Note: the PDK is modified. The flow below ran on IHP SG13G2 with a modified .lib file, in which the cells' delays, pin capacitances and power were randomly rescaled. The results are therefore not those of the original IHP SG13G2. The other PDK files (.lef, .gds, wire RC) are unchanged.

==> config.mk <==
export PLATFORM = ihp-sg13g2
export DESIGN_NAME = sd_spi_cmd_engine
export DESIGN_NICKNAME = d
export VERILOG_FILES = /design/src/rtl/sd_spi_pkg.sv /design/src/rtl/sd_spi_cmd_engine_sclk_gen.sv /design/src/rtl/sd_spi_cmd_engine.sv
export SDC_FILE = /design/constraint.sdc
export NUM_CORES = 1
export LEC_CHECK = 0
export BUFFER_PORTS_ARGS = -buffer_cell sg13g2_buf_4
export CORE_UTILIZATION = 50
export CTS_BUF_LIST = sg13g2_buf_4 sg13g2_buf_8
export DETAILED_ROUTE_END_ITERATION = 6
export LIB_FILES = /design/modified/sg13g2_stdcell_typ_1p20V_25C.lib
export MAX_ROUTING_LAYER = Metal4
export PLACE_DENSITY = 0.71
export SETUP_SLACK_MARGIN = 0.5
export SYNTH_ARGS = -nofsm -noshare
export SYNTH_HDL_FRONTEND = slang
export SYNTH_HIERARCHICAL = 1
export SYNTH_SLANG_ARGS = --single-unit
==> constraint.sdc <==
create_clock -name clk -period 4.9 [get_ports clk]
set_input_delay 0.98 -clock clk [delete_from_list [all_inputs] [get_ports clk]]
set_output_delay 0.98 -clock clk [all_outputs]
set_load 0.02 [all_outputs]
==> src/rtl/sd_spi_pkg.sv <==
// Shared types, command constants and the CRC7 helper for the SD SPI command engine.
package sd_spi_pkg;

  typedef enum logic {
    OP_CMD   = 1'b0,
    OP_DUMMY = 1'b1
  } op_e;

  typedef enum logic [1:0] {
    RT_R1  = 2'd0,
    RT_R1B = 2'd1,
    RT_R37 = 2'd2
  } rtype_e;

  typedef enum logic [1:0] {
    ST_OK           = 2'd0,
    ST_R1_TIMEOUT   = 2'd1,
    ST_BUSY_TIMEOUT = 2'd2
  } status_e;

  typedef enum logic [3:0] {
    S_IDLE,
    S_DUMMY,
    S_PRE,
    S_CMD,
    S_WAIT_R1,
    S_R1,
    S_TAIL,
    S_BUSY,
    S_POST,
    S_DONE
  } state_e;

  localparam logic [5:0] CMD0  = 6'd0;
  localparam logic [5:0] CMD8  = 6'd8;
  localparam logic [5:0] CMD17 = 6'd17;
  localparam logic [5:0] CMD41 = 6'd41;
  localparam logic [5:0] CMD55 = 6'd55;
  localparam logic [5:0] CMD58 = 6'd58;

  localparam int FRAME_BITS = 48;
  localparam int PRE_CLKS   = 8;
  localparam int POST_CLKS  = 8;
  localparam int R1_BITS    = 8;
  localparam int TAIL_BITS  = 32;

  // CRC7 (x^7 + x^3 + 1) over the start/transmit bits, index and argument, MSB first.
  function automatic logic [6:0] crc7(input logic [39:0] bits);
    logic [6:0] crc;
    logic       fb;
    crc = '0;
    for (int i = 39; i >= 0; i--) begin
      fb  = crc[6] ^ bits[i];
      crc = {crc[5:0], 1'b0};
      if (fb) crc = crc ^ 7'h09;
    end
    return crc;
  endfunction

endpackage

==> src/rtl/sd_spi_cmd_engine_sclk_gen.sv <==
// SCLK divider: emits rise/fall strobes and a mode-0 SCLK that idles low while disabled.
module sd_spi_sclk_gen
  #(
    parameter int CLK_HZ       = 100000000,
    parameter int SLOW_SCLK_HZ = 400000,
    parameter int FAST_SCLK_HZ = 25000000
  )
  (
    input  logic clk,
    input  logic rst_n,
    input  logic en,
    input  logic fast,
    output logic rise,
    output logic fall,
    output logic sclk
  );

  localparam int HALF_SLOW = CLK_HZ / (2 * SLOW_SCLK_HZ);
  localparam int HALF_FAST = CLK_HZ / (2 * FAST_SCLK_HZ);
  localparam int CNT_W     = $clog2(HALF_SLOW + 1);

  logic [CNT_W-1:0] cnt_reg;
  logic [CNT_W-1:0] cnt_last;
  logic             sclk_reg;
  logic             terminal;

  assign cnt_last = fast ? CNT_W'(HALF_FAST - 1) : CNT_W'(HALF_SLOW - 1);
  assign terminal = en && (cnt_reg == cnt_last);
  assign rise     = terminal && !sclk_reg;
  assign fall     = terminal && sclk_reg;
  assign sclk     = sclk_reg;

  // Half-period counter; toggles SCLK at the terminal count, held cleared (SCLK low) when disabled.
  always_ff @(posedge clk or negedge rst_n) begin
    if (!rst_n) begin
      cnt_reg  <= '0;
      sclk_reg <= 1'b0;
    end else if (!en) begin
      cnt_reg  <= '0;
      sclk_reg <= 1'b0;
    end else if (terminal) begin
      cnt_reg  <= '0;
      sclk_reg <= ~sclk_reg;
    end else begin
      cnt_reg  <= cnt_reg + CNT_W'(1);
    end
  end

endmodule

==> src/rtl/sd_spi_cmd_engine.sv <==
// SD SPI-mode command engine: frames one command, collects the response and reports status.
module sd_spi_cmd_engine
  import sd_spi_pkg::*;
  #(
    parameter int CLK_HZ        = 100000000,
    parameter int SLOW_SCLK_HZ  = 400000,
    parameter int FAST_SCLK_HZ  = 25000000,
    parameter int NCR_MAX_BITS  = 64,
    parameter int BUSY_MAX_BITS = 1000000,
    parameter int DUMMY_CLKS    = 80
  )
  (
    input  logic        clk,
    input  logic        rst_n,
    input  logic        req_valid,
    output logic        req_ready,
    input  logic        req_op,
    input  logic [5:0]  req_index,
    input  logic [31:0] req_arg,
    input  logic [1:0]  req_rtype,
    input  logic        req_fast,
    output logic        rsp_valid,
    output logic [7:0]  rsp_r1,
    output logic [31:0] rsp_data,
    output logic [1:0]  rsp_status,
    output logic        sd_cclk,
    output logic        sd_cmd,
    input  logic        sd_data0,
    output logic        sd_cs
  );

  localparam int MAX_AB   = (NCR_MAX_BITS > BUSY_MAX_BITS) ? NCR_MAX_BITS : BUSY_MAX_BITS;
  localparam int WAIT_MAX = (MAX_AB > DUMMY_CLKS) ? MAX_AB : DUMMY_CLKS;
  localparam int WAIT_W   = $clog2(WAIT_MAX + 1);
  localparam int BIT_W    = 6;

  state_e              state_reg, state_next;
  logic [BIT_W-1:0]    bit_cnt_reg, bit_cnt_next, bit_cnt_inc;
  logic [WAIT_W-1:0]   wait_cnt_reg, wait_cnt_next, wait_cnt_inc;
  logic [47:0]         frame_reg, frame_next;
  rtype_e              rtype_reg, rtype_next;
  logic                fast_reg, fast_next;
  logic [7:0]          r1_reg, r1_next;
  logic [31:0]         data_reg, data_next;
  status_e             status_reg, status_next;
  logic                cmd_reg, cmd_next;
  logic                miso_meta_reg, miso_sync_reg;
  logic                sclk_en, sclk_rise, sclk_fall;

  // Saturating increments: the counters park at all-ones instead of wrapping.
  assign bit_cnt_inc  = (bit_cnt_reg == '1) ? bit_cnt_reg : bit_cnt_reg + BIT_W'(1);
  assign wait_cnt_inc = (wait_cnt_reg == '1) ? wait_cnt_reg : wait_cnt_reg + WAIT_W'(1);

  assign sclk_en    = (state_reg != S_IDLE) && (state_reg != S_DONE);
  assign req_ready  = (state_reg == S_IDLE) || (state_reg == S_DONE);
  assign rsp_valid  = (state_reg == S_DONE);
  assign sd_cs      = !((state_reg == S_PRE) || (state_reg == S_CMD) || (state_reg == S_WAIT_R1) ||
                        (state_reg == S_R1) || (state_reg == S_TAIL) || (state_reg == S_BUSY));
  assign sd_cmd     = cmd_reg;
  assign rsp_r1     = r1_reg;
  assign rsp_data   = data_reg;
  assign rsp_status = status_reg;

  sd_spi_sclk_gen #(
    .CLK_HZ       (CLK_HZ),
    .SLOW_SCLK_HZ (SLOW_SCLK_HZ),
    .FAST_SCLK_HZ (FAST_SCLK_HZ)
  ) u_sclk_gen (
    .clk   (clk),
    .rst_n (rst_n),
    .en    (sclk_en),
    .fast  (fast_reg),
    .rise  (sclk_rise),
    .fall  (sclk_fall),
    .sclk  (sd_cclk)
  );

  // Two-flop MISO synchroniser. At the fast rate it makes the sampled stream trail the card
  // by one SCLK; response detection is bit-aligned, so the stream is simply shifted, not corrupted.
  always_ff @(posedge clk or negedge rst_n) begin
    if (!rst_n) begin
      miso_meta_reg <= 1'b1;
      miso_sync_reg <= 1'b1;
    end else begin
      miso_meta_reg <= sd_data0;
      miso_sync_reg <= miso_meta_reg;
    end
  end

  // State and datapath registers.
  always_ff @(posedge clk or negedge rst_n) begin
    if (!rst_n) begin
      state_reg    <= S_IDLE;
      bit_cnt_reg  <= '0;
      wait_cnt_reg <= '0;
      frame_reg    <= '1;
      rtype_reg    <= RT_R1;
      fast_reg     <= 1'b0;
      r1_reg       <= 8'hFF;
      data_reg     <= '0;
      status_reg   <= ST_OK;
      cmd_reg      <= 1'b1;
    end else begin
      state_reg    <= state_next;
      bit_cnt_reg  <= bit_cnt_next;
      wait_cnt_reg <= wait_cnt_next;
      frame_reg    <= frame_next;
      rtype_reg    <= rtype_next;
      fast_reg     <= fast_next;
      r1_reg       <= r1_next;
      data_reg     <= data_next;
      status_reg   <= status_next;
      cmd_reg      <= cmd_next;
    end
  end

  // Next-state logic: MOSI moves and phases end on fall strobes, MISO is sampled on rise strobes.
  always_comb begin
    state_next    = state_reg;
    bit_cnt_next  = bit_cnt_reg;
    wait_cnt_next = wait_cnt_reg;
    frame_next    = frame_reg;
    rtype_next    = rtype_reg;
    fast_next     = fast_reg;
    r1_next       = r1_reg;
    data_next     = data_reg;
    status_next   = status_reg;
    cmd_next      = cmd_reg;

    case (state_reg)
      S_IDLE, S_DONE: begin
        if (req_valid) begin
          fast_next     = req_fast;
          rtype_next    = rtype_e'(req_rtype);
          frame_next    = {2'b01, req_index, req_arg, crc7({2'b01, req_index, req_arg}), 1'b1};
          r1_next       = 8'hFF;
          data_next     = '0;
          status_next   = ST_OK;
          bit_cnt_next  = '0;
          wait_cnt_next = '0;
          cmd_next      = 1'b1;
          state_next    = (op_e'(req_op) == OP_DUMMY) ? S_DUMMY : S_PRE;
        end else if (state_reg == S_DONE) begin
          state_next = S_IDLE;
        end
      end
      S_DUMMY: begin
        if (sclk_rise) wait_cnt_next = wait_cnt_inc;
        if (sclk_fall && (wait_cnt_reg == WAIT_W'(DUMMY_CLKS))) state_next = S_DONE;
      end
      S_PRE: begin
        if (sclk_rise) bit_cnt_next = bit_cnt_inc;
        if (sclk_fall && (bit_cnt_reg == BIT_W'(PRE_CLKS))) begin
          state_next   = S_CMD;
          bit_cnt_next = '0;
          cmd_next     = frame_reg[47];
          frame_next   = {frame_reg[46:0], 1'b1};
        end
      end
      S_CMD: begin
        if (sclk_rise) bit_cnt_next = bit_cnt_inc;
        if (sclk_fall) begin
          if (bit_cnt_reg == BIT_W'(FRAME_BITS)) begin
            state_next    = S_WAIT_R1;
            bit_cnt_next  = '0;
            wait_cnt_next = '0;
            cmd_next      = 1'b1;
          end else begin
            cmd_next   = frame_reg[47];
            frame_next = {frame_reg[46:0], 1'b1};
          end
        end
      end
      S_WAIT_R1: begin
        if (sclk_rise) begin
          if (!miso_sync_reg) begin
            r1_next      = {r1_reg[6:0], miso_sync_reg};
            bit_cnt_next = BIT_W'(1);
            state_next   = S_R1;
          end else if (wait_cnt_reg == WAIT_W'(NCR_MAX_BITS - 1)) begin
            status_next  = ST_R1_TIMEOUT;
            bit_cnt_next = '0;
            state_next   = S_POST;
          end else begin
            wait_cnt_next = wait_cnt_inc;
          end
        end
      end
      S_R1: begin
        if (sclk_rise) begin
          r1_next      = {r1_reg[6:0], miso_sync_reg};
          bit_cnt_next = bit_cnt_inc;
          if (bit_cnt_reg == BIT_W'(R1_BITS - 1)) begin
            bit_cnt_next  = '0;
            wait_cnt_next = '0;
            case (rtype_reg)
              RT_R37:  state_next = S_TAIL;
              RT_R1B:  state_next = S_BUSY;
              default: state_next = S_POST;
            endcase
          end
        end
      end
      S_TAIL: begin
        if (sclk_rise) begin
          data_next    = {data_reg[30:0], miso_sync_reg};
          bit_cnt_next = bit_cnt_inc;
          if (bit_cnt_reg == BIT_W'(TAIL_BITS - 1)) begin
            bit_cnt_next = '0;
            state_next   = S_POST;
          end
        end
      end
      S_BUSY: begin
        if (sclk_rise) begin
          if (miso_sync_reg) begin
            bit_cnt_next = '0;
            state_next   = S_POST;
          end else if (wait_cnt_reg == WAIT_W'(BUSY_MAX_BITS - 1)) begin
            status_next  = ST_BUSY_TIMEOUT;
            bit_cnt_next = '0;
            state_next   = S_POST;
          end else begin
            wait_cnt_next = wait_cnt_inc;
          end
        end
      end
      S_POST: begin
        if (sclk_rise) bit_cnt_next = bit_cnt_inc;
        if (sclk_fall && (bit_cnt_reg == BIT_W'(POST_CLKS))) state_next = S_DONE;
      end
      default: state_next = S_IDLE;
    endcase
  end

endmodule
==> ihp-sg13g2_excerpts/config.mk <==
# Excerpt of ihp-sg13g2/config.mk
# A value set with ?= is a default, which the design's own settings replace.
export DONT_USE_CELLS += \
sg13g2_lgcp_1 \
sg13g2_sighold \
sg13g2_slgcp_1 \
sg13g2_dfrbp_2
export CORE_MARGIN ?= 17.5
export PLACE_DENSITY ?= 0.65
export MIN_ROUTING_LAYER    ?= Metal2
export MAX_ROUTING_LAYER    ?= Metal5
==> ihp-sg13g2_excerpts/tech.lef <==
# Excerpt of ihp-sg13g2/lef/sg13g2_tech.lef
LAYER Metal2
  TYPE ROUTING ;
  DIRECTION VERTICAL ;
  PITCH 0.48 ;
  WIDTH 0.20 ;
END Metal2
LAYER Metal3
  TYPE ROUTING ;
  DIRECTION HORIZONTAL ;
  PITCH 0.42 ;
  WIDTH 0.20 ;
END Metal3
LAYER Metal4
  TYPE ROUTING ;
  DIRECTION VERTICAL ;
  PITCH 0.48 ;
  WIDTH 0.20 ;
END Metal4
LAYER Metal5
  TYPE ROUTING ;
  DIRECTION HORIZONTAL ;
  PITCH 0.42 ;
  WIDTH 0.20 ;
END Metal5
# Excerpt of ihp-sg13g2/lef/sg13g2_stdcell.lef
SITE CoreSite
  CLASS CORE ;
  SIZE 0.48 BY 3.78 ;
END CoreSite
==> ihp-sg13g2_excerpts/setRC.tcl <==
# Excerpt of ihp-sg13g2/setRC.tcl
# kohm/um and pF/um, for estimates until the routed wires are extracted.
set_layer_rc -layer Metal2 -resistance 2.53519E-03 -capacitance 1.69121E-04
set_layer_rc -layer Metal3 -resistance 1.54329E-03 -capacitance 1.82832E-04
set_layer_rc -layer Metal4 -resistance 6.31424E-04 -capacitance 1.66454E-04
set_layer_rc -layer Metal5 -resistance 6.84051E-04 -capacitance 8.57431E-05
set_wire_rc -signal -resistance 2.07259E-03 -capacitance 1.73072E-04
set_wire_rc -clock -resistance 2.48603E-03 -capacitance 1.44812E-04
==> ihp-sg13g2_excerpts/modified/cells.lib <==
/* modified .lib: these are not the original PDK's values */
/* Excerpt of the modified library that the flow read. It holds, for a selection of cell families,
   the type with the most instances after synthesis of run 1. It also covers part of the worst setup
   path after layout of run 1. Delay tables are given for some arcs of that path, cut to the rows
   and columns near its slews and loads. Further tables are examples, with their first few index
   points only. Everything else is left out. */
/* /design/modified/sg13g2_stdcell_typ_1p20V_25C.lib (modified) */
library (sg13g2_stdcell_typ_1p20V_25C) {
  delay_model : table_lookup;
  capacitive_load_unit (1,pf);
  leakage_power_unit : "1pW";
  time_unit : "1ns";
  voltage_unit : "1V";
  input_threshold_pct_fall : 50;
  input_threshold_pct_rise : 50;
  nom_voltage : 1.2;
  output_threshold_pct_fall : 50;
  output_threshold_pct_rise : 50;
  slew_lower_threshold_pct_fall : 20;
  slew_lower_threshold_pct_rise : 20;
  slew_upper_threshold_pct_fall : 80;
  slew_upper_threshold_pct_rise : 80;
  power_lut_template (POWER_7x7ds1) {
    variable_1 : input_transition_time;
    variable_2 : total_output_net_capacitance;
  }
  lu_table_template (TIMING_DELAY_7x7ds1) {
    variable_1 : input_net_transition;
    variable_2 : total_output_net_capacitance;
  }
  power_lut_template (passive_POWER_7x1ds1) {
    variable_1 : input_transition_time;
  }
  cell (sg13g2_a21oi_1) {
    area : 9.072;
    cell_leakage_power : 144.241;
    pin (Y) {
      direction : "output";
      function : "!((A1*A2)+B1)";
    }
    pin (A1) {
      direction : "input";
      capacitance : 0.00437018;
      rise_capacitance : 0.00432958;
      fall_capacitance : 0.00441078;
    }
    pin (A2) {
      direction : "input";
      capacitance : 0.00442176;
      rise_capacitance : 0.00448894;
      fall_capacitance : 0.00435458;
    }
    pin (B1) {
      direction : "input";
      capacitance : 0.00417352;
      rise_capacitance : 0.00427576;
      fall_capacitance : 0.0040713;
    }
  }
  cell (sg13g2_a21oi_2) {
    area : 14.5152;
    pin (Y) {
      direction : "output";
      function : "!((A1*A2)+B1)";
      timing () {
        related_pin : "A2";
        timing_sense : negative_unate;
        timing_type : combinational;
        cell_rise (TIMING_DELAY_7x7ds1) {
          index_1 ("0.0186, 0.0966");
          index_2 ("0.001, 0.0468, 0.078");
          values ( \
            "0.0464058, 0.169008, 0.251208", \
            "0.0714792, 0.199159, 0.281475" \
          );
        }
      }
    }
    pin (A1) {
      direction : "input";
      capacitance : 0.00842891;
      rise_capacitance : 0.00834926;
      fall_capacitance : 0.00850854;
    }
    pin (A2) {
      direction : "input";
      capacitance : 0.00881641;
      rise_capacitance : 0.00894847;
      fall_capacitance : 0.00868434;
    }
    pin (B1) {
      direction : "input";
      capacitance : 0.00817816;
      rise_capacitance : 0.00838339;
      fall_capacitance : 0.00797291;
    }
  }
  cell (sg13g2_and2_1) {
    area : 9.072;
    cell_leakage_power : 154.123;
    pin (X) {
      direction : "output";
      function : "(A*B)";
    }
    pin (A) {
      direction : "input";
      capacitance : 0.00256799;
      rise_capacitance : 0.00256981;
      fall_capacitance : 0.00256615;
    }
    pin (B) {
      direction : "input";
      capacitance : 0.00256148;
      rise_capacitance : 0.00261539;
      fall_capacitance : 0.00250757;
    }
  }
  cell (sg13g2_and3_1) {
    area : 12.7008;
    pin (X) {
      direction : "output";
      function : "(A*B*C)";
      timing () {
        related_pin : "C";
        timing_sense : positive_unate;
        timing_type : combinational;
        cell_rise (TIMING_DELAY_7x7ds1) {
          index_1 ("0.0186, 0.0966");
          index_2 ("0.0234, 0.039, 0.0648");
          values ( \
            "0.164058, 0.204636, 0.270594", \
            "0.19137, 0.231857, 0.29789" \
          );
        }
      }
    }
    pin (A) {
      direction : "input";
      capacitance : 0.00256108;
      rise_capacitance : 0.00255389;
      fall_capacitance : 0.00256826;
    }
    pin (B) {
      direction : "input";
      capacitance : 0.00253955;
      rise_capacitance : 0.0025821;
      fall_capacitance : 0.00249701;
    }
    pin (C) {
      direction : "input";
      capacitance : 0.0025477;
      rise_capacitance : 0.00260238;
      fall_capacitance : 0.00249303;
    }
  }
  cell (sg13g2_buf_1) {
    area : 7.2576;
    cell_leakage_power : 193.055;
    pin (X) {
      direction : "output";
      function : "A";
      timing () {
        related_pin : "A";
        timing_sense : positive_unate;
        timing_type : combinational;
        cell_fall (TIMING_DELAY_7x7ds1) {
          index_1 ("0.0186, 0.0966, 0.174, 0.3294");
          index_2 ("0.001, 0.0234, 0.039, 0.0648");
          values ( \
            "0.0426856, 0.0873917, 0.115647, 0.162136", \
            "0.0692399, 0.11513, 0.143439, 0.189965", \
            "0.085391, 0.132406, 0.160803, 0.207453", \
            "0.107507, 0.157617, 0.185937, 0.232639" \
          );
        }
      }
    }
    pin (A) {
      direction : "input";
      capacitance : 0.00278397;
      rise_capacitance : 0.00282006;
      fall_capacitance : 0.00274788;
    }
  }
  cell (sg13g2_dfrbpq_1) {
    area : 48.9888;
    cell_leakage_power : 806.615;
    pin (Q) {
      direction : "output";
      function : "IQ";
      timing () {
        related_pin : "CLK";
        timing_sense : non_unate;
        timing_type : rising_edge;
        cell_rise (TIMING_DELAY_7x7ds1) {
          index_1 ("0.0186, 0.0966, 0.174");
          index_2 ("0.001, 0.0234, 0.039");
          values ( \
            "0.179759, 0.254789, 0.304603", \
            "0.222965, 0.298657, 0.348604", \
            "0.252485, 0.328037, 0.377972" \
          );
        }
      }
    }
    pin (CLK) {
      direction : "input";
      capacitance : 0.00315744;
      rise_capacitance : 0.00338506;
      fall_capacitance : 0.00289187;
      internal_power () {
        rise_power (passive_POWER_7x1ds1) {
          index_1 ("0.0186, 0.0966, 0.174");
          values ( \
            "0.00640714, 0.00618309, 0.0061984" \
          );
        }
      }
    }
    pin (D) {
      direction : "input";
      capacitance : 0.00161837;
      rise_capacitance : 0.00160686;
      fall_capacitance : 0.00162988;
    }
    pin (RESET_B) {
      direction : "input";
      capacitance : 0.00579879;
      rise_capacitance : 0.00581011;
      fall_capacitance : 0.00578935;
    }
    ff (IQ,IQN) {
      clear : "RESET_B'";
      clocked_on : "CLK";
      next_state : "D";
    }
  }
  cell (sg13g2_inv_1) {
    area : 5.4432;
    cell_leakage_power : 125.376;
    pin (Y) {
      direction : "output";
      function : "!(A)";
      timing () {
        related_pin : "A";
        timing_sense : negative_unate;
        timing_type : combinational;
        cell_rise (TIMING_DELAY_7x7ds1) {
          index_1 ("0.0186, 0.0966");
          index_2 ("0.001, 0.0234");
          values ( \
            "0.0162461, 0.0670686", \
            "0.0314684, 0.100629" \
          );
        }
      }
    }
    pin (A) {
      direction : "input";
      capacitance : 0.00301082;
      rise_capacitance : 0.00306516;
      fall_capacitance : 0.0029565;
    }
  }
  cell (sg13g2_mux2_1) {
    area : 18.144;
    cell_leakage_power : 453.264;
    pin (X) {
      direction : "output";
      function : "(!S*A0)+(S*A1)";
      timing () {
        related_pin : "A0";
        timing_sense : positive_unate;
        timing_type : combinational;
        cell_rise (TIMING_DELAY_7x7ds1) {
          index_1 ("0.0186, 0.0966");
          index_2 ("0.001, 0.0234");
          values ( \
            "0.102647, 0.1944", \
            "0.148788, 0.240974" \
          );
        }
      }
    }
    pin (A0) {
      direction : "input";
      capacitance : 0.00342008;
      rise_capacitance : 0.0034723;
      fall_capacitance : 0.00336784;
    }
    pin (A1) {
      direction : "input";
      capacitance : 0.00354807;
      rise_capacitance : 0.00360009;
      fall_capacitance : 0.00349605;
    }
    pin (S) {
      direction : "input";
      capacitance : 0.00621188;
      rise_capacitance : 0.00626881;
      fall_capacitance : 0.00615496;
    }
  }
  cell (sg13g2_nand2_1) {
    area : 7.2576;
    cell_leakage_power : 99.9321;
    pin (Y) {
      direction : "output";
      function : "!(A*B)";
    }
    pin (A) {
      direction : "input";
      capacitance : 0.00378057;
      rise_capacitance : 0.00383521;
      fall_capacitance : 0.00372593;
    }
    pin (B) {
      direction : "input";
      capacitance : 0.00390134;
      rise_capacitance : 0.0040558;
      fall_capacitance : 0.00374686;
    }
  }
  cell (sg13g2_nand4_1) {
    area : 10.8864;
    pin (Y) {
      direction : "output";
      function : "!(A*B*C*D)";
      timing () {
        related_pin : "B";
        timing_sense : negative_unate;
        timing_type : combinational;
        cell_fall (TIMING_DELAY_7x7ds1) {
          index_1 ("0.0966, 0.174, 0.3294");
          index_2 ("0.001, 0.0234");
          values ( \
            "0.129149, 0.374029", \
            "0.153663, 0.414421", \
            "0.189083, 0.487881" \
          );
        }
      }
    }
    pin (A) {
      direction : "input";
      capacitance : 0.00376105;
      rise_capacitance : 0.00380224;
      fall_capacitance : 0.00371985;
    }
    pin (B) {
      direction : "input";
      capacitance : 0.00394355;
      rise_capacitance : 0.00407014;
      fall_capacitance : 0.00381693;
    }
    pin (C) {
      direction : "input";
      capacitance : 0.00396808;
      rise_capacitance : 0.00411133;
      fall_capacitance : 0.00382483;
    }
    pin (D) {
      direction : "input";
      capacitance : 0.00392914;
      rise_capacitance : 0.00408886;
      fall_capacitance : 0.00376942;
    }
  }
  cell (sg13g2_nor2_1) {
    area : 7.2576;
    cell_leakage_power : 103.654;
    pin (Y) {
      direction : "output";
      function : "!(A+B)";
      timing () {
        related_pin : "A";
        timing_sense : negative_unate;
        timing_type : combinational;
        cell_fall (TIMING_DELAY_7x7ds1) {
          index_1 ("0.3294, 0.6408, 1.263");
          index_2 ("0.001, 0.0234");
          values ( \
            "0.0728203, 0.178122", \
            "0.0956978, 0.24409", \
            "0.124846, 0.336144" \
          );
        }
      }
    }
    pin (A) {
      direction : "input";
      capacitance : 0.00389207;
      rise_capacitance : 0.00385559;
      fall_capacitance : 0.00392855;
    }
    pin (B) {
      direction : "input";
      capacitance : 0.0037364;
      rise_capacitance : 0.00383075;
      fall_capacitance : 0.00364204;
    }
  }
  cell (sg13g2_o21ai_1) {
    area : 9.072;
    cell_leakage_power : 160.833;
    pin (Y) {
      direction : "output";
      function : "!((A1+A2)*B1)";
      timing () {
        related_pin : "A2";
        timing_sense : negative_unate;
        timing_type : combinational;
        cell_rise (TIMING_DELAY_7x7ds1) {
          index_1 ("0.174, 0.3294");
          index_2 ("0.001, 0.0234, 0.039");
          values ( \
            "0.137848, 0.36423, 0.501595", \
            "0.175674, 0.446395, 0.591856" \
          );
        }
      }
      internal_power () {
        related_pin : "B1";
        rise_power (POWER_7x7ds1) {
          index_1 ("0.0186, 0.0966, 0.174");
          index_2 ("0.001, 0.0234");
          values ( \
            "0.00155353, 0.00202463", \
            "0.00141284, 0.00180812", \
            "0.00154886, 0.00167542" \
          );
        }
      }
    }
    pin (A1) {
      direction : "input";
      capacitance : 0.00343898;
      rise_capacitance : 0.00353346;
      fall_capacitance : 0.0033445;
    }
    pin (A2) {
      direction : "input";
      capacitance : 0.00340741;
      rise_capacitance : 0.00359809;
      fall_capacitance : 0.00321673;
    }
    pin (B1) {
      direction : "input";
      capacitance : 0.00327382;
      rise_capacitance : 0.00336561;
      fall_capacitance : 0.00318203;
    }
  }
  cell (sg13g2_or3_1) {
    area : 12.7008;
    cell_leakage_power : 202.392;
    pin (X) {
      direction : "output";
      function : "(A+B+C)";
    }
    pin (A) {
      direction : "input";
      capacitance : 0.0035541;
      rise_capacitance : 0.00356859;
      fall_capacitance : 0.00353961;
    }
    pin (B) {
      direction : "input";
      capacitance : 0.00346285;
      rise_capacitance : 0.0035132;
      fall_capacitance : 0.00341251;
    }
    pin (C) {
      direction : "input";
      capacitance : 0.00329222;
      rise_capacitance : 0.00342416;
      fall_capacitance : 0.00316029;
    }
  }
  cell (sg13g2_or4_1) {
    area : 14.5152;
    pin (X) {
      direction : "output";
      function : "(A+B+C+D)";
      timing () {
        related_pin : "D";
        timing_sense : positive_unate;
        timing_type : combinational;
        cell_fall (TIMING_DELAY_7x7ds1) {
          index_1 ("0.0966, 0.174, 0.3294");
          index_2 ("0.001, 0.0234, 0.039");
          values ( \
            "0.139924, 0.213068, 0.247941", \
            "0.16006, 0.233539, 0.268669", \
            "0.192164, 0.266964, 0.302334" \
          );
        }
      }
    }
    pin (A) {
      direction : "input";
      capacitance : 0.00354535;
      rise_capacitance : 0.0035634;
      fall_capacitance : 0.00352731;
    }
    pin (B) {
      direction : "input";
      capacitance : 0.0034211;
      rise_capacitance : 0.00346918;
      fall_capacitance : 0.00337302;
    }
    pin (C) {
      direction : "input";
      capacitance : 0.00337621;
      rise_capacitance : 0.00344606;
      fall_capacitance : 0.00330639;
    }
    pin (D) {
      direction : "input";
      capacitance : 0.00326374;
      rise_capacitance : 0.0034066;
      fall_capacitance : 0.00312087;
    }
  }
  cell (sg13g2_xnor2_1) {
    area : 14.5152;
    cell_leakage_power : 477.179;
    pin (Y) {
      direction : "output";
      function : "!(A^B)";
      timing () {
        related_pin : "A";
        timing_sense : non_unate;
        timing_type : combinational;
        cell_rise (TIMING_DELAY_7x7ds1) {
          index_1 ("0.0186, 0.0966, 0.174");
          index_2 ("0.001, 0.0234");
          values ( \
            "0.0456927, 0.156589", \
            "0.0688278, 0.18361", \
            "0.0831996, 0.206948" \
          );
        }
      }
      internal_power () {
        related_pin : "B";
        rise_power (POWER_7x7ds1) {
          index_1 ("0.0186, 0.0966, 0.174");
          index_2 ("0.001, 0.0234, 0.039");
          values ( \
            "0.00445461, 0.0044361, 0.00433503", \
            "0.00426578, 0.00435407, 0.00433261", \
            "0.00426891, 0.00436187, 0.00433108" \
          );
        }
      }
    }
    pin (A) {
      direction : "input";
      capacitance : 0.00612775;
      rise_capacitance : 0.00616393;
      fall_capacitance : 0.00609157;
    }
    pin (B) {
      direction : "input";
      capacitance : 0.00554626;
      rise_capacitance : 0.00556947;
      fall_capacitance : 0.00552304;
    }
  }
}
The following results are with the modified .lib, not the original.
The excerpt's cells in the synthesized netlist of run 1.
Cells by type: o21ai_1 (count 139, total area 1261.0 µm²); dfrbpq_1 (count 133, total area 6515.5 µm²); nand2_1 (count 79, total area 573.4 µm²); xnor2_1 (count 63, total area 914.5 µm²); a21oi_1 (count 62, total area 562.5 µm²); inv_1 (count 62, total area 337.5 µm²); nor2_1 (count 60, total area 435.5 µm²); buf_1 (count 48, total area 348.4 µm²); and2_1 (count 16, total area 145.2 µm²); and3_1 (count 11, total area 139.7 µm²); mux2_1 (count 8, total area 145.2 µm²); nand4_1 (count 8, total area 87.1 µm²); or3_1 (count 4, total area 50.8 µm²); or4_1 (count 3, total area 43.5 µm²); a21oi_2 (count 2, total area 29.0 µm²); types not in the excerpt (19) (count 184, total area 2046.3 µm²); all cells (count 882, total area 13634.9 µm²).

Worst setup path after layout of run 1, arc by arc. Loads are pin plus wire capacitance. Wire resistance can move a delay away from a plain table lookup.

Kind: register to register. Launch clock arrival: 0.2487 ns.

Arcs: dfrbpq_1 (arc CLK->Q, transitions rise->rise, input wire delay 0.0000 ns, input transition 0.0180 ns, output load 0.0309 pF, cell delay 0.2781 ns, output arrival 0.5268 ns); nand4_1 (arc D->Y, transitions rise->fall, input wire delay 0.0003 ns, input transition 0.1502 ns, output load 0.0087 pF, cell delay 0.2455 ns, output arrival 0.7726 ns); or4_1 (arc D->X, transitions fall->fall, input wire delay 0.0001 ns, input transition 0.1772 ns, output load 0.0090 pF, cell delay 0.1868 ns, output arrival 0.9595 ns); a21oi_2 (arc A2->Y, transitions fall->rise, input wire delay 0.0000 ns, input transition 0.0509 ns, output load 0.0110 pF, cell delay 0.0840 ns, output arrival 1.0436 ns); and3_1 (arc C->X, transitions rise->rise, input wire delay 0.0001 ns, input transition 0.0711 ns, output load 0.0248 pF, cell delay 0.1859 ns, output arrival 1.2296 ns); nand4_1 (arc B->Y, transitions rise->fall, input wire delay 0.0004 ns, input transition 0.1036 ns, output load 0.0169 pF, cell delay 0.3062 ns, output arrival 1.5362 ns); o21ai_1 (arc A2->Y, transitions fall->rise, input wire delay 0.0003 ns, input transition 0.3046 ns, output load 0.0231 pF, cell delay 0.4299 ns, output arrival 1.9664 ns); nor2_1 (arc A->Y, transitions rise->fall, input wire delay 0.0003 ns, input transition 0.3627 ns, output load 0.0204 pF, cell delay 0.1701 ns, output arrival 2.1368 ns); nand2b_1 (arc A_N->Y, transitions fall->fall, input wire delay 0.0001 ns, input transition 0.1263 ns, output load 0.0358 pF, cell delay 0.3329 ns, output arrival 2.4698 ns); buf_1 (arc A->X, transitions fall->fall, input wire delay 0.0003 ns, input transition 0.2902 ns, output load 0.0384 pF, cell delay 0.1782 ns, output arrival 2.6483 ns); buf_1 (arc A->X, transitions fall->fall, input wire delay 0.0004 ns, input transition 0.1021 ns, output load 0.0359 pF, cell delay 0.1386 ns, output arrival 2.7874 ns); buf_1 (arc A->X, transitions fall->fall, input wire delay 0.0008 ns, input transition 0.0947 ns, output load 0.0390 pF, cell delay 0.1421 ns, output arrival 2.9303 ns); buf_1 (arc A->X, transitions fall->fall, input wire delay 0.0009 ns, input transition 0.1020 ns, output load 0.0338 pF, cell delay 0.1350 ns, output arrival 3.0662 ns); nand2_1 (arc B->Y, transitions fall->rise, input wire delay 0.0004 ns, input transition 0.0895 ns, output load 0.0040 pF, cell delay 0.0807 ns, output arrival 3.1473 ns); o21ai_1 (arc B1->Y, transitions rise->fall, input wire delay 0.0000 ns, input transition 0.0573 ns, output load 0.0026 pF, cell delay 0.0612 ns, output arrival 3.2086 ns).

Arrival time: 3.2086 ns. Data required time: 5.0068 ns. Slack: 1.7982 ns.

The following results are with the modified .lib, not the original.
==> results of run 1 <==
worst reg2reg max path, delay by kind of cell, from the launching register on:
| kind | cells | stage delay (ns) |
|---|---|---|
| flops | 1 | 0.28 |
| buf+inv | 4 | 0.60 |
| compound gates | 3 | 0.57 |
| simple gates | 7 | 1.52 |
worst max path at each step:
stage,cells after the start,start,slack [ns],endpoint
6_report,14,u_sclk_gen/cnt_reg[2]$_DFF_PN0_,1.80,frame_reg[20]$_DFFE_PN1P_
5_1_grt,14,u_sclk_gen/cnt_reg[2]$_DFF_PN0_,1.49,frame_reg[22]$_DFFE_PN1P_
4_1_cts,14,u_sclk_gen/cnt_reg[2]$_DFF_PN0_,1.79,frame_reg[21]$_DFFE_PN1P_
3_5_place_dp,13,u_sclk_gen/cnt_reg[2]$_DFF_PN0_,1.78,frame_reg[23]$_DFFE_PN1P_
3_3_place_gp,14,u_sclk_gen/cnt_reg[2]$_DFF_PN0_,1.98,frame_reg[21]$_DFFE_PN1P_
2_1_floorplan,12,u_sclk_gen/cnt_reg[2]$_DFF_PN0_,2.42,state_reg[0]$_DFFE_PN0P_
cell type report:
class / instances / area, µm²
inverters: 62 / 337
clock buffers: 49 / 1160
flip-flops and latches: 133 / 6520
multi-input cells: 627 / 6200
fillers: 1438 / 10600
clock inverters: 5 / 27.2
repair buffers: 175 / 1940
where the power goes:
group / internal (mW) / switching (mW)
registers: 0.823 / 0.00721
clock network: 0.667 / 0.396
logic: 0.0833 / 0.159
per-layer routing:
layer	wire length (µm)	track usage (%)	part of all wire [%]
Metal5	0	-	0
Metal3	11500	14.2	47
Metal2	12700	20.0	52
Metal4	299	0	1.2
per-stage QoR:
stage / total power [mW] / util (%) / area (µm²) / hold WS (ns)
global route: 2.23 / 60.4 / 16200 / 0.221
CTS: 2.15 / 60.4 / 16200 / 0.220
finish: 2.14 / 60.4 / 16200 / 0.220
global placement: 1.07 / 56.0 / 15000 / 0.214
detailed placement: 1.08 / 56.0 / 15000 / 0.214
floorplan: 0.993 / - / 13600 / 0.213
synth_stat cells, drive strengths merged:
cell,count
nand4,8
nand2b,18
nor2b,7
and3,11
a22oi,8
o21ai,139
nand3b,7
nor4,3
or2,2
nor3,25
or3,4
a221oi,3
or4,3
nand2,80
a21o,14
dfrbpq,133
buf,60
nand3,60
mux2,8
nor2,63
xor2,17
a21oi,64
and2,16
inv,62
and4,4
xnor2,63
cells by family after synthesis:
logic type | Yosys count | share of synthesized area [%]
AOI/OAI and AO/OA | 228 | 15.8
xor gates and xnor gates | 80 | 8.52
buffers and inverters | 122 | 6.77
DFF | 133 | 47.8
muxes | 8 | 1.06
and+or+nand+nor | 311 | 20.0
==> results.py, run 1 <==
metrics = {
    "global_routing": {
        "grt_pass1_vias": 6535,
        "track_usage_pct": 11.6,
        "grt_pass1_wl_um": 39800,
        "antenna_found_initial": 0,
        "grt_max_degree": 17,
        "grt.overflow.total": 0,
    },
    "synthesis": {
        "synthCells": 882,
        "synth_cell_types": 34,
        "synth_area_leaders": "dfrbpq_1 (48%), o21ai_1 (9.2%), xnor2_1 (6.7%)",
        "ys_ff_latch": 133,
        "synth_top_area_share_pct": 47.8,
        "synth_fp_nets": 928,
        "yosysSeqAreaShare_pct": 47.8,
        "avgSynthCellArea_um2": 15.5,
        "ys.warnings.count": 4,
        "synth_area_um2": 13600,
        "yosys.area.top_type": "dfrbpq_1",
    },
    "routing": {
        "drtPass1Iterations": 4,
        "wl_um": 24500,
        "route.detailed.drc": 0,
        "num_vias": 6283,
        "viasPerCell": 5.98,
        "antenna_left": 0,
        "wire_per_inst_um": 23.3,
        "drt_iter0_drc": 288,
    },
    "timing": {
        "setup_tns_ns": 0,
        "worstMarginPinSlew_ns": 0.588,
        "worst_clock_skew_ns": 0.00630,
        "finalSetupViolCount": 0,
        "hold_violations": 0,
        "post-route-period-util_pct": 63.3,
        "fmax_ghz": 0.322,
        "rsz0062_at_grt": "no",
        "slew_viol_final": 0,
        "min_period_ns": 3.10,
        "fanout_violations": 1,
        "maxSlewHeadroom_pct": 76.5,
        "setup_ws_ns": 1.80,
    },
    "die": {
        "die_h_um": 200,
        "tapCellCount": 0,
        "start_util_pct": 51.0,
        "core-area_um2": 26800,
        "die_area_um2": 40100,
        "ioPinCount": 93,
        "die_x_um": 200,
        "row_count": 43,
    },
    "setup_path": {
        "cp_top_family": "simple AND/OR/NAND/NOR gates",
        "critPathBufInv": 4,
        "crit_required_ns": 5.01,
        "slowest_stage": "o21ai_1",
        "startpoint_type": "flop",
        "timing.critical_path.mode_cell": "buf_1",
        "crit_chain": "nand4_1 > or4_1 > a21oi_2 > and3_1 > nand4_1 > o21ai_1 > nor2_1 > nand2b_1 > buf_1 > buf_1 > buf_1 > buf_1 > nand2_1 > o21ai_1",
        "worstPathArrival_ns": 3.21,
        "cp_max_fo": 8,
        "end_kind": "flop",
        "critical_path_class": "reg -> reg",
        "reg2reg_to": "frame_reg[20]$_DFFE_PN1P_",
        "r2r_start": "u_sclk_gen/cnt_reg[2]$_DFF_PN0_",
        "slowest_delay_ns": 0.43,
        "ff2ff_setup_slack_ns": 1.80,
        "reg2regPathDepth": 14,
    },
    "cts": {
        "clock_latency_ns": 0.25,
        "htree_num_levels": 5,
        "root_buffer": "buf_8",
        "ctsHoldBuffers": 0,
        "tritoncts": "done",
        "clock_sinks": 133,
        "cts_max_path_buffers": 3,
        "clk_pin_slew_ns": 0.02,
        "cts_buffers": 49,
        "postCtsSetupBuffers": 0,
        "cts-resized-gates": 0,
    },
    "flow_run": {
        "maxCapViolations": 0,
    },
    "finish": {
        "final_cell_count_no_fill": 1051,
        "area_delta_synth_final_pct": 18.6,
        "mostFrequentLayoutCells": "o21ai_1 (139), dfrbpq_1 (133), buf_4 (92)",
        "drive_above_1_share_pct": 14.2,
        "largest_reg_flops": 47,
        "layout_commonest_cell": "o21ai_1",
        "diodes": 0,
        "final_nets": 1094,
    },
    "worst_hold_path": {
        "hold_depth": 0,
        "min_path_type": "reg -> reg",
        "hold_path_end": "miso_sync_reg$_DFF_PN1_",
        "hold_start": "miso_meta_reg$_DFF_PN1_",
    },
    "placement": {
        "dp_hpwl_um": 19000,
        "io_buffers": 92,
        "place.gp.congestion": 0.642,
        "post-place-cells": 997,
        "pre_cts_ws_ns": 1.78,
    },
    "outcome": {
        "violations": "fanout limit",
        "status": "complete, but fails checks",
    },
    "power_and_ir_drop": {
        "power_leakage_nw": 996,
        "ir_worst_vdd_mv": 1.93,
        "powerDensity_nw_per_um2": 132,
    },
}
Note: power is estimated with default switching activity, not from simulation.
==> run 2, diff against run 1 <==
--- a/config.mk
+++ b/config.mk
@@ -5,6 +5,7 @@
 export SDC_FILE = /design/constraint.sdc
 export NUM_CORES = 1
 export LEC_CHECK = 0
+export ABC_AREA = 1
 export BUFFER_PORTS_ARGS = -buffer_cell sg13g2_buf_4
 export CORE_UTILIZATION = 50
 export CTS_BUF_LIST = sg13g2_buf_4 sg13g2_buf_8
==> constraint.sdc (replaced) <==
create_clock -name clk -period 3.2 [get_ports clk]
set_input_delay 0.64 -clock clk [delete_from_list [all_inputs] [get_ports clk]]
set_output_delay 0.64 -clock clk [all_outputs]
set_load 0.02 [all_outputs]
The following results are with the modified .lib, not the original.
==> run 2 against run 1 <==
Net effect: the run still ends with fanout limit unresolved; hold slack better by 0.038 ns; synthesized area down 1.3%; combinational power grew to 13 times the previous value; sequential share of layout area increased by 0.086 points; non-clock buffer count is 20 lower; register-to-register slack got worse by 1.1 ns; fmax is 22% higher; via count decreased by 6.0%; global-route usage fell by 0.58 points; core utilization grew 0.22 points; critical endpoint is now wait_cnt_reg[19]$_DFFE_PN0P_; largest cell class unchanged; highest routed layer unchanged.
==> results.py, run 2 <==
metrics = {
    "outcome": {
        "status": "complete, but fails checks",
        "violations": "fanout limit",
    },
    "die": {
        "die_area_um2": 39600,
        "core-area_um2": 26600,
        "tapCellCount": 0,
        "ioPinCount": 93,
        "row_count": 43,
        "start_util_pct": 50.6,
        "die_h_um": 199,
        "die_x_um": 199,
    },
    "synthesis": {
        "yosysSeqAreaShare_pct": 48.4,
        "yosys.area.top_type": "dfrbpq_1",
        "synth_area_um2": 13500,
        "ys_ff_latch": 133,
        "avgSynthCellArea_um2": 15.3,
        "synth_fp_nets": 924,
        "synthCells": 878,
        "synth_top_area_share_pct": 48.4,
        "synth_cell_types": 31,
        "synth_area_leaders": "dfrbpq_1 (48%), nor2_1 (8.1%), xnor2_1 (7.0%)",
        "synthFlopType": "dfrbpq_1",
        "ys.warnings.count": 4,
        "yosysMostFrequentCell": "inv_1",
        "synthTopCellsByCount": "inv_1 (171), nor2_1 (150), dfrbpq_1 (133)",
    },
    "routing": {
        "drtPass1Iterations": 4,
        "route.detailed.drc": 0,
        "wire_per_inst_um": 21.7,
        "antenna_left": 0,
        "drt_iter0_drc": 238,
        "num_vias": 5906,
        "wl_um": 22900,
        "viasPerCell": 5.58,
    },
    "cts": {
        "htree_num_levels": 5,
        "ctsHoldBuffers": 0,
        "clock_latency_ns": 0.25,
        "cts_max_path_buffers": 3,
        "clock_sinks": 133,
        "cts_buffers": 49,
        "tritoncts": "done",
        "root_buffer": "buf_8",
        "clk_pin_slew_ns": 0.02,
    },
    "finish": {
        "diodes": 0,
        "layout_commonest_cell": "inv_1",
        "largest_reg_flops": 47,
        "final_nets": 1101,
        "nFillCells": 1465,
        "area_delta_synth_final_pct": 19.9,
        "drive_above_1_share_pct": 18.1,
        "final_cell_count_no_fill": 1058,
        "postLayoutCellArea_um2": 16100,
        "mostFrequentLayoutCells": "inv_1 (176), nor2_1 (149), dfrbpq_1 (133)",
    },
    "timing": {
        "min_period_ns": 2.54,
        "setup_tns_ns": 0,
        "finalSetupViolCount": 0,
        "fmax_ghz": 0.394,
        "worstMarginPinSlew_ns": 0.350,
        "maxSlewHeadroom_pct": 86.0,
        "post-route-period-util_pct": 79.3,
        "rsz0062_at_grt": "yes",
        "slew_viol_final": 0,
        "worst_clock_skew_ns": 0.00612,
        "hold_violations": 0,
        "timing.hold.ws_ns": 0.258,
        "fanout_violations": 1,
    },
    "setup_path": {
        "critical_path_class": "reg -> reg",
        "reg2reg_to": "wait_cnt_reg[19]$_DFFE_PN0P_",
        "end_kind": "flop",
        "reg2regPathDepth": 21,
        "r2r_start": "wait_cnt_reg[0]$_DFFE_PN0P_",
        "ff2ff_setup_slack_ns": 0.66,
        "worstPathArrival_ns": 2.65,
        "startpoint_type": "flop",
        "crit_required_ns": 3.32,
        "endpoint": "wait_cnt_reg[19]$_DFFE_PN0P_",
        "cp_max_fo": 8,
        "critPathLaunch": "wait_cnt_reg[0]$_DFFE_PN0P_",
    },
    "power_and_ir_drop": {
        "ir_worst_vdd_mv": 6.01,
        "power_leakage_nw": 979,
        "powerDensity_nw_per_um2": 414,
        "power.total_mw": 6.68,
    },
    "flow_run": {
        "maxCapViolations": 0,
    },
    "placement": {
        "post-place-cells": 1002,
        "io_buffers": 92,
        "placed_cell_area_um2": 14900,
        "place.gp.congestion": 0.641,
        "dp_hpwl_um": 17700,
    },
    "global_routing": {
        "antenna_found_initial": 0,
        "track_usage_pct": 11.0,
        "grt_pass1_vias": 6324,
        "grt_pass1_wl_um": 37800,
        "grt.overflow.total": 0,
        "grt_max_degree": 17,
    },
    "worst_hold_path": {
        "min_path_type": "reg -> reg",
    },
}
==> run 2: how the worst min path moves through the flow <==
stage | start | endpoint | slack (ns) | cells past startpoint
3_5_place_dp | miso_meta_reg$_DFF_PN1_ | miso_sync_reg$_DFF_PN1_ | 0.26 | 0
3_3_place_gp | miso_meta_reg$_DFF_PN1_ | miso_sync_reg$_DFF_PN1_ | 0.25 | 0
5_1_grt | miso_meta_reg$_DFF_PN1_ | miso_sync_reg$_DFF_PN1_ | 0.27 | 0
2_1_floorplan | miso_meta_reg$_DFF_PN1_ | miso_sync_reg$_DFF_PN1_ | 0.21 | 0
4_1_cts | miso_meta_reg$_DFF_PN1_ | miso_sync_reg$_DFF_PN1_ | 0.27 | 0
6_report | miso_meta_reg$_DFF_PN1_ | miso_sync_reg$_DFF_PN1_ | 0.26 | 0
==> run 2: stage by stage <==
step	setup WS, ns	utilization (%)
4_1_cts	0.585	60.6
6_report	0.664	60.6
5_1_grt	0.453	60.6
3_5_place_dp	0.442	56.1
2_1_floorplan	1.04	-
3_3_place_gp	0.620	56.1
==> run 2: area by class of cell <==
class	count	area, µm²	share of cell area [%]
Clock inverter	5	27.2	0.169
Multi-Input combinational cell	533	5610	34.8
Sequential cell	133	6520	40.4
Timing Repair Buffer	155	1800	11.2
Inverter	183	1030	6.35
Clock buffer	49	1160	7.16
==> run 2: timing repair <==
| item | CTS | global route |
|---|---|---|
| resized for setup | 1 | 3 |
| setup buffers | 0 | 2 |
| endpoints found under the setup margin | 16 | 54 |
| hold endpoints to repair | 0 | 0 |
| pin swaps | 0 | 3 |
| gates cloned | 0 | 0 |
==> run 2: worst max-delay path: stages (launching register included) <==
cell and delay [ns]:
dfrbpq_1 0.27, nand2_2 0.15, nor2_2 0.09, inv_2 0.04, nor3_2 0.11, nand2_2 0.17
nor3_2 0.13, nand2_2 0.17, nor3_2 0.14, nand2_2 0.14, nor3_2 0.14, nand2_2 0.13
nor2_2 0.08, inv_2 0.05, nor3_2 0.07, nor2_2 0.10, inv_4 0.04, buf_1 0.15
nor2_2 0.08, and2_1 0.08, a21oi_1 0.06, inv_1 0.03
==> run 2: power breakdown <==
group | switching, mW | internal, mW
Sequential | 0.209 | 1.69
Clock | 0.602 | 1.02
Combinational | 2.13 | 1.03
==> run 2: routing by layer <==
layer	GRT usage, %	wire, µm	vias up
Metal1	-	-	3278
Metal2	18.8	11900	2577
Metal3	13.6	10800	51
Metal4	0	268	0
Metal5	-	0	-
==> run 2: logic make-up (layout without fill, tap and decap cells) <==
group                  after synthesis  count (layout)  share of synthesized area (%)
AO/OA/AOI/OAI                      159             159                           11.6
XOR/XNOR                            76              76                           8.20
flip-flops                         133             133                           48.4
buffers and inverters              212             392                           9.99
AND/OR/NAND/NOR                    258             258                           16.4
multiplexers                        40              40                           5.39
